<file path="config.mk">
export PLATFORM = ihp-sg13g2
export DESIGN_NAME = prog_loader_flat
export DESIGN_NICKNAME = d
export VERILOG_FILES = /design/src/rtl/prog_loader_pkg.sv /design/src/rtl/prog_loader_if.sv /design/src/rtl/prog_loader_load_counter.sv /design/src/rtl/prog_loader.sv /design/src/flat_wrapper.sv
export SDC_FILE = /design/constraint.sdc
export NUM_CORES = 1
export LEC_CHECK = 0
export BUFFER_PORTS_ARGS = -buffer_cell sg13g2_buf_2
export CAP_MARGIN = 20
export CORE_MARGIN = 20
export CORE_UTILIZATION = 48
export DETAILED_ROUTE_END_ITERATION = 8
export HOLD_SLACK_MARGIN = 0.05
export PLACE_DENSITY = 0.77
export SLEW_MARGIN = 25
export SYNTH_ARGS = -nofsm -noshare
export SYNTH_HDL_FRONTEND = slang
export SYNTH_SLANG_ARGS = --single-unit
</file>
<file path="constraint.sdc">
create_clock -name clk -period 1.2 [get_ports clk]
set_input_delay 0.12 -clock clk [delete_from_list [all_inputs] [get_ports clk]]
set_output_delay 0.12 -clock clk [all_outputs]
set_load 0.01 [all_outputs]
</file>
<file path="src/rtl/prog_loader_pkg.sv">
`default_nettype none
// ============================================================================
//  Module   : sap2_pkg
//  Purpose  : Shared constants and state encoding for the SAP2 program loader
//  Revision : 1.0  initial release
// ============================================================================
package sap2_pkg;

  // Default RAM geometry of the SAP2 mini core
  localparam int AW_DEF    = 8;
  localparam int DW_DEF    = 12;
  localparam int RAM_DEPTH = 256;

  // Loader state encoding
  localparam logic [2:0] ST_IDLE  = 3'd0;
  localparam logic [2:0] ST_LOAD  = 3'd1;
  localparam logic [2:0] ST_FLUSH = 3'd2;
  localparam logic [2:0] ST_CLEAR = 3'd3;
  localparam logic [2:0] ST_RUN   = 3'd4;

  typedef enum logic [2:0] {
    S_IDLE  = ST_IDLE,
    S_LOAD  = ST_LOAD,
    S_FLUSH = ST_FLUSH,
    S_CLEAR = ST_CLEAR,
    S_RUN   = ST_RUN
  } state_t;

  // States in which the loader owns the core (busy indication)
  function automatic logic is_busy(state_t s);
    return (s == S_LOAD) || (s == S_FLUSH) || (s == S_CLEAR);
  endfunction

endpackage
`default_nettype wire

</file>
<file path="src/rtl/prog_loader_if.sv">
`default_nettype none
// ============================================================================
//  Module   : prog_loader_if
//  Purpose  : Valid/ready word stream from the host bridge into the loader
//  Revision : 1.0  initial release
// ============================================================================
interface prog_loader_if #(
  parameter int DW = 12
) ();
  logic          s_valid;
  logic          s_ready;
  logic [DW-1:0] s_data;

  // Host-side word source
  modport master (output s_valid, output s_data, input s_ready);
  // Loader side
  modport slave  (input s_valid, input s_data, output s_ready);
endinterface
`default_nettype wire

</file>
<file path="src/rtl/prog_loader_load_counter.sv">
`default_nettype none
// ============================================================================
//  Module   : load_counter
//  Purpose  : Base/remaining-count registers, wrapping write address and
//             last-beat flag for a load session
//  Revision : 1.0  initial release
// ============================================================================
module load_counter #(
  parameter int AW = 8
) (
  input  wire logic          clk,
  input  wire logic          clr,
  input  wire logic          load,
  input  wire logic          step,
  input  wire logic [AW-1:0] base,
  input  wire logic [AW:0]   count,
  output logic      [AW-1:0] addr,
  output logic               last
);

  // Largest session covers the whole RAM exactly once
  localparam logic [AW:0] c_max_count = {1'b1, {AW{1'b0}}};
  localparam logic [AW:0] c_one       = {{AW{1'b0}}, 1'b1};

  logic [AW-1:0] r_addr;
  logic [AW:0]   r_remaining;
  logic [AW:0]   w_clamped;

  assign w_clamped = (count > c_max_count) ? c_max_count : count;

  // Latch base/count on session start, advance (with natural wrap) per beat
  always_ff @(posedge clk) begin
    if (clr) begin
      r_addr      <= '0;
      r_remaining <= '0;
    end else if (load) begin
      r_addr      <= base;
      r_remaining <= w_clamped;
    end else if (step) begin
      r_addr      <= r_addr + 1'b1;
      r_remaining <= r_remaining - 1'b1;
    end
  end

  assign addr = r_addr;
  assign last = (r_remaining == c_one);

endmodule
`default_nettype wire

</file>
<file path="src/rtl/prog_loader.sv">
`default_nettype none
// ============================================================================
//  Module   : prog_loader
//  Purpose  : Streams program words into the SAP2 RAM via prog/a/d, holds the
//             CPU in clear while loading, then releases it and reports status
//  Revision : 1.0  initial release
// ============================================================================
module prog_loader
  import sap2_pkg::*;
#(
  parameter int AW         = AW_DEF,
  parameter int DW         = DW_DEF,
  parameter int CLR_CYCLES = 2
) (
  input  wire logic          clk,
  input  wire logic          clr,
  input  wire logic          start,
  input  wire logic [AW-1:0] base,
  input  wire logic [AW:0]   count,
  prog_loader_if.slave       stream,
  output logic               prog,
  output logic      [AW-1:0] a,
  output logic      [DW-1:0] d,
  output logic               cpu_clr,
  input  wire logic          hlt,
  output logic               busy,
  output logic               done,
  output logic               running,
  output logic               halted
);

  localparam int c_cw = (CLR_CYCLES > 1) ? $clog2(CLR_CYCLES) : 1;

  state_t          r_state, w_next;
  logic [c_cw-1:0] r_clr_cnt;
  logic            r_prog, r_cpu_clr, r_s_ready, r_busy, r_done;
  logic [AW-1:0]   r_a;
  logic [DW-1:0]   r_d;

  logic            w_prog_nxt, w_cpu_clr_nxt, w_s_ready_nxt, w_busy_nxt, w_done_nxt;
  logic [AW-1:0]   w_a_nxt;
  logic [DW-1:0]   w_d_nxt;
  logic            w_beat, w_kick, w_last;
  logic [AW-1:0]   w_addr;

  // A beat needs the registered ready, so ready never depends on valid
  assign w_beat = (r_state == S_LOAD) && stream.s_valid && r_s_ready;
  assign w_kick = start && ((r_state == S_IDLE) || (r_state == S_RUN));

  load_counter #(.AW(AW)) u_load_counter (
    .clk   (clk),
    .clr   (clr),
    .load  (w_kick),
    .step  (w_beat),
    .base  (base),
    .count (count),
    .addr  (w_addr),
    .last  (w_last)
  );

  // State register
  always_ff @(posedge clk) begin
    if (clr) r_state <= S_IDLE;
    else     r_state <= w_next;
  end

  // Next state and next registered output values
  always_comb begin
    w_next = r_state;
    case (r_state)
      S_IDLE, S_RUN: if (start) w_next = (count != '0) ? S_LOAD : S_CLEAR;
      S_LOAD:        if (w_beat && w_last) w_next = S_FLUSH;
      S_FLUSH:       w_next = S_CLEAR;
      S_CLEAR:       if (r_clr_cnt == '0) w_next = S_RUN;
      default:       w_next = S_IDLE;
    endcase

    // prog rises only with the first accepted beat and stays up through FLUSH
    w_prog_nxt = 1'b0;
    if (w_next == S_FLUSH)     w_prog_nxt = 1'b1;
    else if (w_next == S_LOAD) w_prog_nxt = r_prog | w_beat;

    w_a_nxt       = w_beat ? w_addr : r_a;
    w_d_nxt       = w_beat ? stream.s_data : r_d;
    w_cpu_clr_nxt = (w_next != S_RUN);
    w_s_ready_nxt = (w_next == S_LOAD);
    w_busy_nxt    = is_busy(w_next);
    w_done_nxt    = (w_next == S_RUN) && (r_state != S_RUN);
  end

  // Registered outputs
  always_ff @(posedge clk) begin
    if (clr) begin
      r_prog    <= 1'b0;
      r_a       <= '0;
      r_d       <= '0;
      r_cpu_clr <= 1'b1;
      r_s_ready <= 1'b0;
      r_busy    <= 1'b0;
      r_done    <= 1'b0;
    end else begin
      r_prog    <= w_prog_nxt;
      r_a       <= w_a_nxt;
      r_d       <= w_d_nxt;
      r_cpu_clr <= w_cpu_clr_nxt;
      r_s_ready <= w_s_ready_nxt;
      r_busy    <= w_busy_nxt;
      r_done    <= w_done_nxt;
    end
  end

  // CLEAR dwell counter, preset on entry and counted down to zero
  always_ff @(posedge clk) begin
    if (clr) begin
      r_clr_cnt <= '0;
    end else if ((w_next == S_CLEAR) && (r_state != S_CLEAR)) begin
      r_clr_cnt <= c_cw'(CLR_CYCLES - 1);
    end else if ((r_state == S_CLEAR) && (r_clr_cnt != '0)) begin
      r_clr_cnt <= r_clr_cnt - 1'b1;
    end
  end

  assign prog           = r_prog;
  assign a              = r_a;
  assign d              = r_d;
  assign cpu_clr        = r_cpu_clr;
  assign stream.s_ready = r_s_ready;
  assign busy           = r_busy;
  assign done           = r_done;
  assign running        = (r_state == S_RUN) && !hlt;
  assign halted         = (r_state == S_RUN) && hlt;

endmodule
`default_nettype wire

</file>
<file path="src/flat_wrapper.sv">
// flat-port wrapper written by rule: the top's interface ports become plain ports
module prog_loader_flat import sap2_pkg::*;
#(
  parameter int AW         = AW_DEF,
  parameter int DW         = DW_DEF,
  parameter int CLR_CYCLES = 2
)
  (clk, clr, start, base, count, prog, a, d, cpu_clr, hlt, busy, done, running, halted, stream_s_valid, stream_s_data, stream_s_ready);
  prog_loader_if #(.DW(DW)) stream_i ();
  input  wire logic clk;
  input  wire logic clr;
  input  wire logic start;
  input  wire logic [AW-1:0] base;
  input  wire logic [AW:0] count;
  output logic prog;
  output logic      [AW-1:0] a;
  output logic      [DW-1:0] d;
  output logic cpu_clr;
  input  wire logic hlt;
  output logic busy;
  output logic done;
  output logic running;
  output logic halted;
  input wire logic [$bits(stream_i.s_valid)-1:0] stream_s_valid;
  input wire logic [$bits(stream_i.s_data)-1:0] stream_s_data;
  output wire logic [$bits(stream_i.s_ready)-1:0] stream_s_ready;
  assign stream_i.s_valid = stream_s_valid;
  assign stream_i.s_data = stream_s_data;
  assign stream_s_ready = stream_i.s_ready;
  prog_loader #(.AW(AW), .DW(DW), .CLR_CYCLES(CLR_CYCLES)) u_core (.clk(clk), .clr(clr), .start(start), .base(base), .count(count), .stream(stream_i), .prog(prog), .a(a), .d(d), .cpu_clr(cpu_clr), .hlt(hlt), .busy(busy), .done(done), .running(running), .halted(halted));
endmodule
</file>
==> results of run 1 <==
[routing by layer]
metal / GRT usage (%) / share of wire, %
Metal2: 17.6 / 55
Metal3: 10.0 / 43
Metal4: 0.269 / 2.4
Metal5: 0 / 0.024
[registers in the layout (all words and copies together), names as in the netlist]
| register | flops |
|---|---|
| u_core.u_load_counter.r_remaining | 9 |
| u_core.u_load_counter.addr | 8 |
| u_core.stream.s_ready | 1 |
| u_core.done | 1 |
| u_core.r_clr_cnt | 1 |
| u_core.d | 12 |
| u_core.prog | 1 |
| u_core.cpu_clr | 1 |
| u_core.r_state | 3 |
| u_core.a | 8 |
| u_core.busy | 1 |
[repair_timing]
action / 4_1_cts / 5_1_grt
hold buffers: 0 / 2
gates resized for setup: 2 / 8
setup buffers: 1 / 3
hold endpoints to repair: 0 / 2
pin swaps: 1 / 9
gates cloned: 0 / 0
endpoints found under the setup margin: 6 / 30
[final timing paths]
path	endpoint	slack (ps)	cells past startpoint
setup / recovery	u_core.u_load_counter.addr[6]$_SDFFE_PP0P_	80	5
hold / removal	u_core.d[5]$_SDFFE_PP0P_	70	3
setup reg to reg	u_core.u_load_counter.addr[6]$_SDFFE_PP0P_	80	5
hold reg to reg	u_core.a[5]$_SDFFE_PP0P_	300	2
[Yosys cell counts, drive strengths merged, types with 2 or more instances]
| library cell | n |
|---|---|
| nand2 | 47 |
| dfrbpq | 46 |
| a21oi | 39 |
| nor3 | 15 |
| buf | 13 |
| o21ai | 13 |
| nor2 | 12 |
| and2 | 7 |
| inv | 7 |
| nand2b | 7 |
| nor2b | 6 |
| nor4 | 6 |
| a221oi | 5 |
| nand3 | 5 |
| or2 | 5 |
| xor2 | 5 |
| a21o | 3 |
| and3 | 3 |
| nand4 | 3 |
| xnor2 | 2 |
[stage by stage]
| stage | hold WS, ps | util (%) | power, mW | instances |
|---|---|---|---|---|
| 5_1_grt | 50.7 | 66.7 | 3.17 | 390 |
| 6_report | 65.9 | 66.7 | 3.07 | 390 |
| 4_1_cts | 51.1 | 65.7 | 3.08 | 385 |
| 3_3_place_gp | 285 | 63.7 | 2.47 | 373 |
| 3_5_place_dp | 290 | 63.7 | 2.48 | 373 |
| 2_1_floorplan | 226 | - | 2.36 | 297 |
[cell type report]
cell class / count / area (um^2) / share of cell area [%]
flip-flops and latches: 46 / 2260 / 42.2
multi-input cells: 185 / 1720 / 32.2
repair buffers: 95 / 851 / 15.9
tie cells: 46 / 334 / 6.25
clock buffers: 9 / 131 / 2.44
inverters: 7 / 38.1 / 0.713
clock inverters: 2 / 10.9 / 0.204
[worst max-delay path: stages, from the launching register on]
cell	delay, ps
dfrbpq_2	210
nand2b_2	150
nor4_2	220
nand3_1	180
xor2_1	140
a21oi_1	90
[cells by family after synthesis]
group / count (synthesis) / share of synthesized area, %
buffers and inverters: 20 / 3.40
AND/OR/NAND/NOR: 118 / 25.0
other: 1 / 0.177
AO/OA/AOI/OAI: 60 / 14.2
flip-flops: 46 / 54.8
XOR/XNOR: 7 / 2.47
[power breakdown]
part           total, mW  internal [mW]  switching, mW
clock              0.604          0.281          0.323
sequential          2.18           2.15         0.0352
combinational      0.283          0.127          0.156
total               3.07           2.56          0.515
==> impl_metrics.ini, run 1 <==
[clock_network]
cts-root-buf = buf_4
clk_pin_slew_ps = 50
clkLatencyLatePin_ps = 230
clock_path_buffers = 2
cts_sinks = 46
htree_levels = 3
cts_tree = built
cts_buffers = 9

[sta]
finClkSkew_ps = 6.19
fmax_mhz = 896
fin_crit_ps = 1120
finalHoldViolations = 0
drv_fanout = 0
fin_ws_ps = 83.9
tightest_slew_ps = 217
setup_violations = 0
finalSetupTns_ps = 0
drv_slew = 0
fin_crit_sh_pct = 93.0
slew_headroom_pct = 91.3

[synth]
yosys-top-cells-area = dfrbpq_1 55%, a21oi_1 8.6%, nand2_1 8.3%, nor3_1 3.3%, o21ai_1 2.9%
avgSynthCellArea_um2 = 16.3
synth.cell_area_um2 = 4110
synthFlopType = dfrbpq_1
netlist_instances = 252
yosys.area.top_type = dfrbpq_1
synth_seq_area_share_pct = 54.8
yosysTopAreaCellShare_pct = 54.8
synth_seq_cells = 46
ys_types = 26
yosys_warnings = 1

[finish]
layout_common_cells = 67 x buf_2, 47 x nand2_1, 46 x tiehi, 44 x dfrbpq_1, 39 x a21oi_1
postLayoutCellArea_um2 = 5340
syn_to_final_growth_pct = 30.0
n_antenna_cell = 0
layout_commonest_cell = buf_2
num-fill-cells = 426
nets = 424
drive_gt1_share_pct = 22.3

[die]
fp.dieH_um = 133
die-area_um2 = 17600
fp.dieW_um = 133
io_pins = 61
start_util_pct = 51.3
n_tap_cell = 0
core_area_um2 = 8010
rows = 23

[placed_design]
placed_area_um2 = 5110
finalWeightedCongestion = 0.504
io_buffers = 60
place_ws_ps = 8.56
post-dp-hpwl_um = 6850

[routing]
route.detailed.drc = 0
wl_um = 8390
drtIter0Drc = 118
vias_per_cell = 5.24
via_count = 2043
wl_per_cell_um = 21.5
metal2Wirelength_um = 4600
routed-wl-metal3_um = 3590
ant_nets = 0
wl_metal4_um = 204
first_pass_iters = 4

[setup_path]
crit_arrival_ps = 1220
crit_fanout = 6
setup.worst_path.start_class = register
crit_required_ps = 1300
criticalPathCategory = register to register
setup.worst_path.start = u_core.r_state[1]$_SDFF_PP0_
reg2reg_from = u_core.r_state[1]$_SDFF_PP0_
critPathCaptureType = register

[min_path]
hp-start = stream_s_data[5]
hold_class = primary input to register

[grt]
grt_pass1_vias = 2136
grt_overflow = 0
grt_antenna_before_repair = 0
grt.total_usage_pct = 6.71
grt_pass1_wl_um = 13100
grt_max_degree = 9

[pwr]
p_leak_nw = 187
power_density_nw_per_um2 = 575
irDropWorstVdd_uv = 4540

[status]
status = complete, no violations

[run]
maxCapViolCount = 0
(Power assumes the default switching activity.)
==> run 2: changes to the inputs <==
Settings changed: CORE_UTILIZATION 48 to 58, PLACE_DENSITY 0.77 to 0.87.
Clock period 1.2 ns to 1.4 ns, I/O delays scaled along.
==> impl_metrics.ini, run 2 (synthesized netlist as in run 1, its figures left out) <==
[status]
status = complete, no violations

[placed_design]
finalWeightedCongestion = 0.497
io_buffers = 60
place_inst = 365
post-dp-hpwl_um = 6680

[routing]
wl_um = 8310
first_pass_iters = 4
via_count = 2103
metal2Wirelength_um = 4580
route.detailed.drc = 0
wl_metal4_um = 437
wl_per_cell_um = 22.1
drtIter0Drc = 116
routed-wl-metal3_um = 3220
ant_nets = 0
vias_per_cell = 5.59

[sta]
finalHoldViolations = 0
slew_headroom_pct = 87.0
finClkSkew_ps = 5.43
grt_setup_unrepaired = no
finalSetupTns_ps = 0
fmax_mhz = 770
fin_crit_ps = 1300
setup_violations = 0
tightest_slew_ps = 325
drv_fanout = 0
fin_crit_sh_pct = 92.7
drv_slew = 0

[clock_network]
clock_path_buffers = 2
cts_tree = built
cts_resized = 0
cts-root-buf = buf_4
clk_pin_slew_ps = 50
htree_levels = 3
cts_buffers = 9
clkLatencyLatePin_ps = 230
cts_sinks = 46
ctsHoldBuffers = 0
postCtsSetupBuffers = 0

[finish]
drive_gt1_share_pct = 19.9
syn_to_final_growth_pct = 26.0
largest_reg_flops = 12
post-route-util_pct = 77.7
fin_cells = 376
nets = 410
n_antenna_cell = 0
layout_commonest_cell = buf_2
layout_common_cells = 63 x buf_2, 47 x nand2_1, 46 x dfrbpq_1, 46 x tiehi, 39 x a21oi_1

[pwr]
irDropWorstVdd_uv = 3120
p_leak_nw = 119
power_density_nw_per_um2 = 507

[grt]
grt_antenna_before_repair = 0
grt_pass1_wl_um = 13000
grt_pass1_vias = 2028
grt_max_degree = 9
grt.total_usage_pct = 7.56
grt_overflow = 0

[setup_path]
setup.worst_path.start = u_core.r_state[2]$_SDFF_PP0_
reg2reg_from = u_core.r_state[2]$_SDFF_PP0_
crit_required_ps = 1500
rrSetupSlack_ps = 100
critPathCaptureType = register
rr_endpoint = u_core.u_load_counter.addr[7]$_SDFFE_PP0P_
criticalPathCategory = register to register
crit_arrival_ps = 1400
setup.worst_path.start_class = register
r2r_cells = 6
crit_fanout = 7
crit_end = u_core.u_load_counter.addr[7]$_SDFFE_PP0P_

[min_path]
hold_class = primary input to register

[die]
rows = 21
start_util_pct = 61.7
fp.dieW_um = 124
fp.dieH_um = 124
n_tap_cell = 0
core_area_um2 = 6670
die-area_um2 = 15400
io_pins = 61

[run]
maxCapViolCount = 0
run 2: changes by cell type in the layout (fill, tap and decap cells not counted), sizes merged:
| cell | previous run | this run |
|---|---|---|
| dlygate4sd3 | 2 | 0 |
| buf | 102 | 90 |
run 2: critical path, cell delays in order (launching register included):
cell,delay [ps]
dfrbpq_1,210
nand3b_1,100
buf_1,150
nor4_2,290
nand4_1,190
xor2_1,130
a21oi_1,90
run 2: layer usage:
metal   vias up  track usage (%)  share of wire [%]
Metal1     1110                -                  -
Metal2      904             21.1                 55
Metal3       83             10.4                 39
Metal4        6            0.151                5.3
Metal5        -                0               0.87
run 2: area by class of cell:
cell class / instances / area (um^2)
flip-flops and latches: 46 / 2250
multi-input cells: 185 / 1710
fillers: 296 / 1490
repair buffers: 81 / 702
tie cells: 46 / 334
clock buffers: 9 / 131
inverters: 7 / 38.1
clock inverters: 2 / 10.9
run 2: metrics by stage:
stage	area (um^2)	hold slack [ps]	power, mW	setup WS, ps
final	5180	81.5	2.63	102
after CTS	5180	68.6	2.64	130
after floorplan	4440	246	2.03	244
after detailed placement	5040	289	2.12	145
after global placement	5040	283	2.11	197
after global routing	5180	57.0	2.72	20.3
run 2: where the power goes:
| part | switching [mW] | internal [mW] | total [mW] |
|---|---|---|---|
| logic | 0.130 | 0.0965 | 0.226 |
| clock network | 0.285 | 0.241 | 0.526 |
| registers | 0.0328 | 1.84 | 1.87 |
run 2: how the worst min path moves through the flow:
stage	end	start	cells after the start	slack, ps
finish	u_core.d[5]$_SDFFE_PP0P_	stream_s_data[5]	3	80
global route	u_core.d[7]$_SDFFE_PP0P_	stream_s_data[7]	3	60
CTS	u_core.d[7]$_SDFFE_PP0P_	stream_s_data[7]	3	70
detailed placement	u_core.d[7]$_SDFFE_PP0P_	u_core.d[7]$_SDFFE_PP0P_	2	290
global placement	u_core.d[7]$_SDFFE_PP0P_	u_core.d[7]$_SDFFE_PP0P_	2	280
floorplan	u_core.d[0]$_SDFFE_PP0P_	stream_s_data[0]	2	250
==> run 3: changes to the inputs <==
Settings changed: CORE_UTILIZATION 58 to 30, PLACE_DENSITY 0.87 to default.
==> impl_metrics.ini, run 3 (synthesized netlist as in run 1, its figures left out) <==
[sta]
fin_crit_sh_pct = 88.0
finClkSkew_ps = 1.96
finalHoldViolations = 0
setup_violations = 0
fin_crit_ps = 1230
drv_slew = 0
drv_fanout = 0
grt_setup_unrepaired = no
finalSetupTns_ps = 0
fmax_mhz = 812
slew_headroom_pct = 89.5
tightest_slew_ps = 263

[grt]
grt_max_degree = 9
grt_antenna_before_repair = 0
grt.total_usage_pct = 4.93
grt_pass1_wl_um = 13300
grt_overflow = 0
grt_pass1_vias = 2097

[clock_network]
cts_resized = 0
cts_sinks = 46
htree_levels = 3
cts_buffers = 9
clock_path_buffers = 2
clkLatencyLatePin_ps = 230
ctsHoldBuffers = 0
cts_tree = built
cts-root-buf = buf_4
postCtsSetupBuffers = 0
clk_pin_slew_ps = 50

[setup_path]
worst-path-stages = 6
crit_fanout = 7
rr_endpoint = u_core.u_load_counter.r_remaining[8]$_SDFFE_PP0P_
reg2reg_from = u_core.r_state[2]$_SDFF_PP0_
r2r_cells = 6
setup.worst_path.start_class = register
rrSetupSlack_ps = 170
crit_required_ps = 1480
crit_end = u_core.u_load_counter.r_remaining[8]$_SDFFE_PP0P_
crit_arrival_ps = 1310
worst-path-buf-inv = 1
cp_slowest_cell = dfrbpq_1
crit_chain = nand3b_1 > buf_2 > nor4_2 > nand4_1 > xor2_1 > a221oi_1
setup.worst_path.start = u_core.r_state[2]$_SDFF_PP0_
critPathCaptureType = register
cpPeakStageDelay_ps = 210
criticalPathCategory = register to register
crit_family = simple AND/OR/NAND/NOR gates

[finish]
syn_to_final_growth_pct = 26.6
largest_reg_flops = 12
layout_common_cells = 63 x buf_2, 47 x nand2_1, 46 x dfrbpq_1, 46 x tiehi, 39 x a21oi_1
nets = 410
drive_gt1_share_pct = 20.5
n_antenna_cell = 0
layout_commonest_cell = buf_2
post-route-util_pct = 39.3

[die]
io_pins = 61
start_util_pct = 31.1
fp.dieH_um = 157
die-area_um2 = 24700
fp.dieW_um = 157
core_area_um2 = 13200
rows = 30
n_tap_cell = 0

[routing]
wl_per_cell_um = 22.9
wl_um = 8600
route.detailed.drc = 0
first_pass_iters = 4
drtIter0Drc = 98
vias_per_cell = 5.31
ant_nets = 0
via_count = 1998

[pwr]
power_density_nw_per_um2 = 504
irDropWorstVdd_uv = 6970
pwr-share-seq_pct = 71.5
p_switching_mw = 0.440
p_comb_share_pct = 8.7
power.clock.fraction_pct = 19.8
p_leak_nw = 514
swShare_pct = 16.8
p_int_mw = 2.18

[status]
status = complete, no violations

[run]
maxCapViolCount = 0

[placed_design]
post-dp-hpwl_um = 6880
io_buffers = 60
finalWeightedCongestion = 0.515

[min_path]
hold_class = primary input to register
-- run 3: cell types whose count changed in the layout (fill, tap and decap cells not counted) --
cell,change
buf_1,-2
buf_4,+1
buf_8,+1
-- run 3: worst min path at each step --
stage | endpoint | from | cells after the start | slack [ps]
finish | u_core.d[10]$_SDFFE_PP0P_ | stream_s_data[10] | 3 | 80
global placement | u_core.d[9]$_SDFFE_PP0P_ | u_core.d[9]$_SDFFE_PP0P_ | 2 | 290
floorplan | u_core.d[0]$_SDFFE_PP0P_ | stream_s_data[0] | 2 | 250
CTS | u_core.d[10]$_SDFFE_PP0P_ | stream_s_data[10] | 3 | 60
detailed placement | u_core.d[7]$_SDFFE_PP0P_ | u_core.d[7]$_SDFFE_PP0P_ | 2 | 290
global route | u_core.d[0]$_SDFFE_PP0P_ | stream_s_data[0] | 3 | 60
-- run 3: power by group through the flow --
stage / clock network (mW) / registers, mW / logic, mW
global route: 0.600 / 1.88 / 0.253
CTS: 0.554 / 1.87 / 0.227
detailed placement: 0 / 1.90 / 0.225
global placement: 0 / 1.90 / 0.224
floorplan: 0 / 1.89 / 0.137
finish: 0.520 / 1.87 / 0.227
-- run 3: routing by layer --
metal / track usage (%) / wire length, um
Metal2: 12.5 / 4640
Metal5: 0 / 0
Metal3: 7.75 / 3760
Metal4: 0 / 197
-- run 3: final cells by class --
| type | count | area, um^2 |
|---|---|---|
| clock buffer | 9 | 131 |
| sequential | 46 | 2250 |
| timing repair buffer | 81 | 726 |
| inverter | 7 | 38.1 |
| fill | 876 | 8020 |
| multi-input combinational | 185 | 1710 |
| clock inverter | 2 | 10.9 |
| tie | 46 | 334 |
-- run 3: worst min-delay path: stages --
cell     delay, ps
buf_2           60
nand2_1         30
a21oi_1         50
-- run 3: metrics by stage --
step / cells / setup slack [ps] / area [um^2] / hold WS, ps / total power [mW]
floorplan: 297 / 244 / 4440 / 246 / 2.03
global placement: 365 / 184 / 5060 / 286 / 2.12
detailed placement: 365 / 176 / 5060 / 291 / 2.12
CTS: 376 / 162 / 5200 / 56.0 / 2.65
global route: 376 / 57.5 / 5200 / 59.1 / 2.73
finish: 376 / 168 / 5200 / 78.4 / 2.62
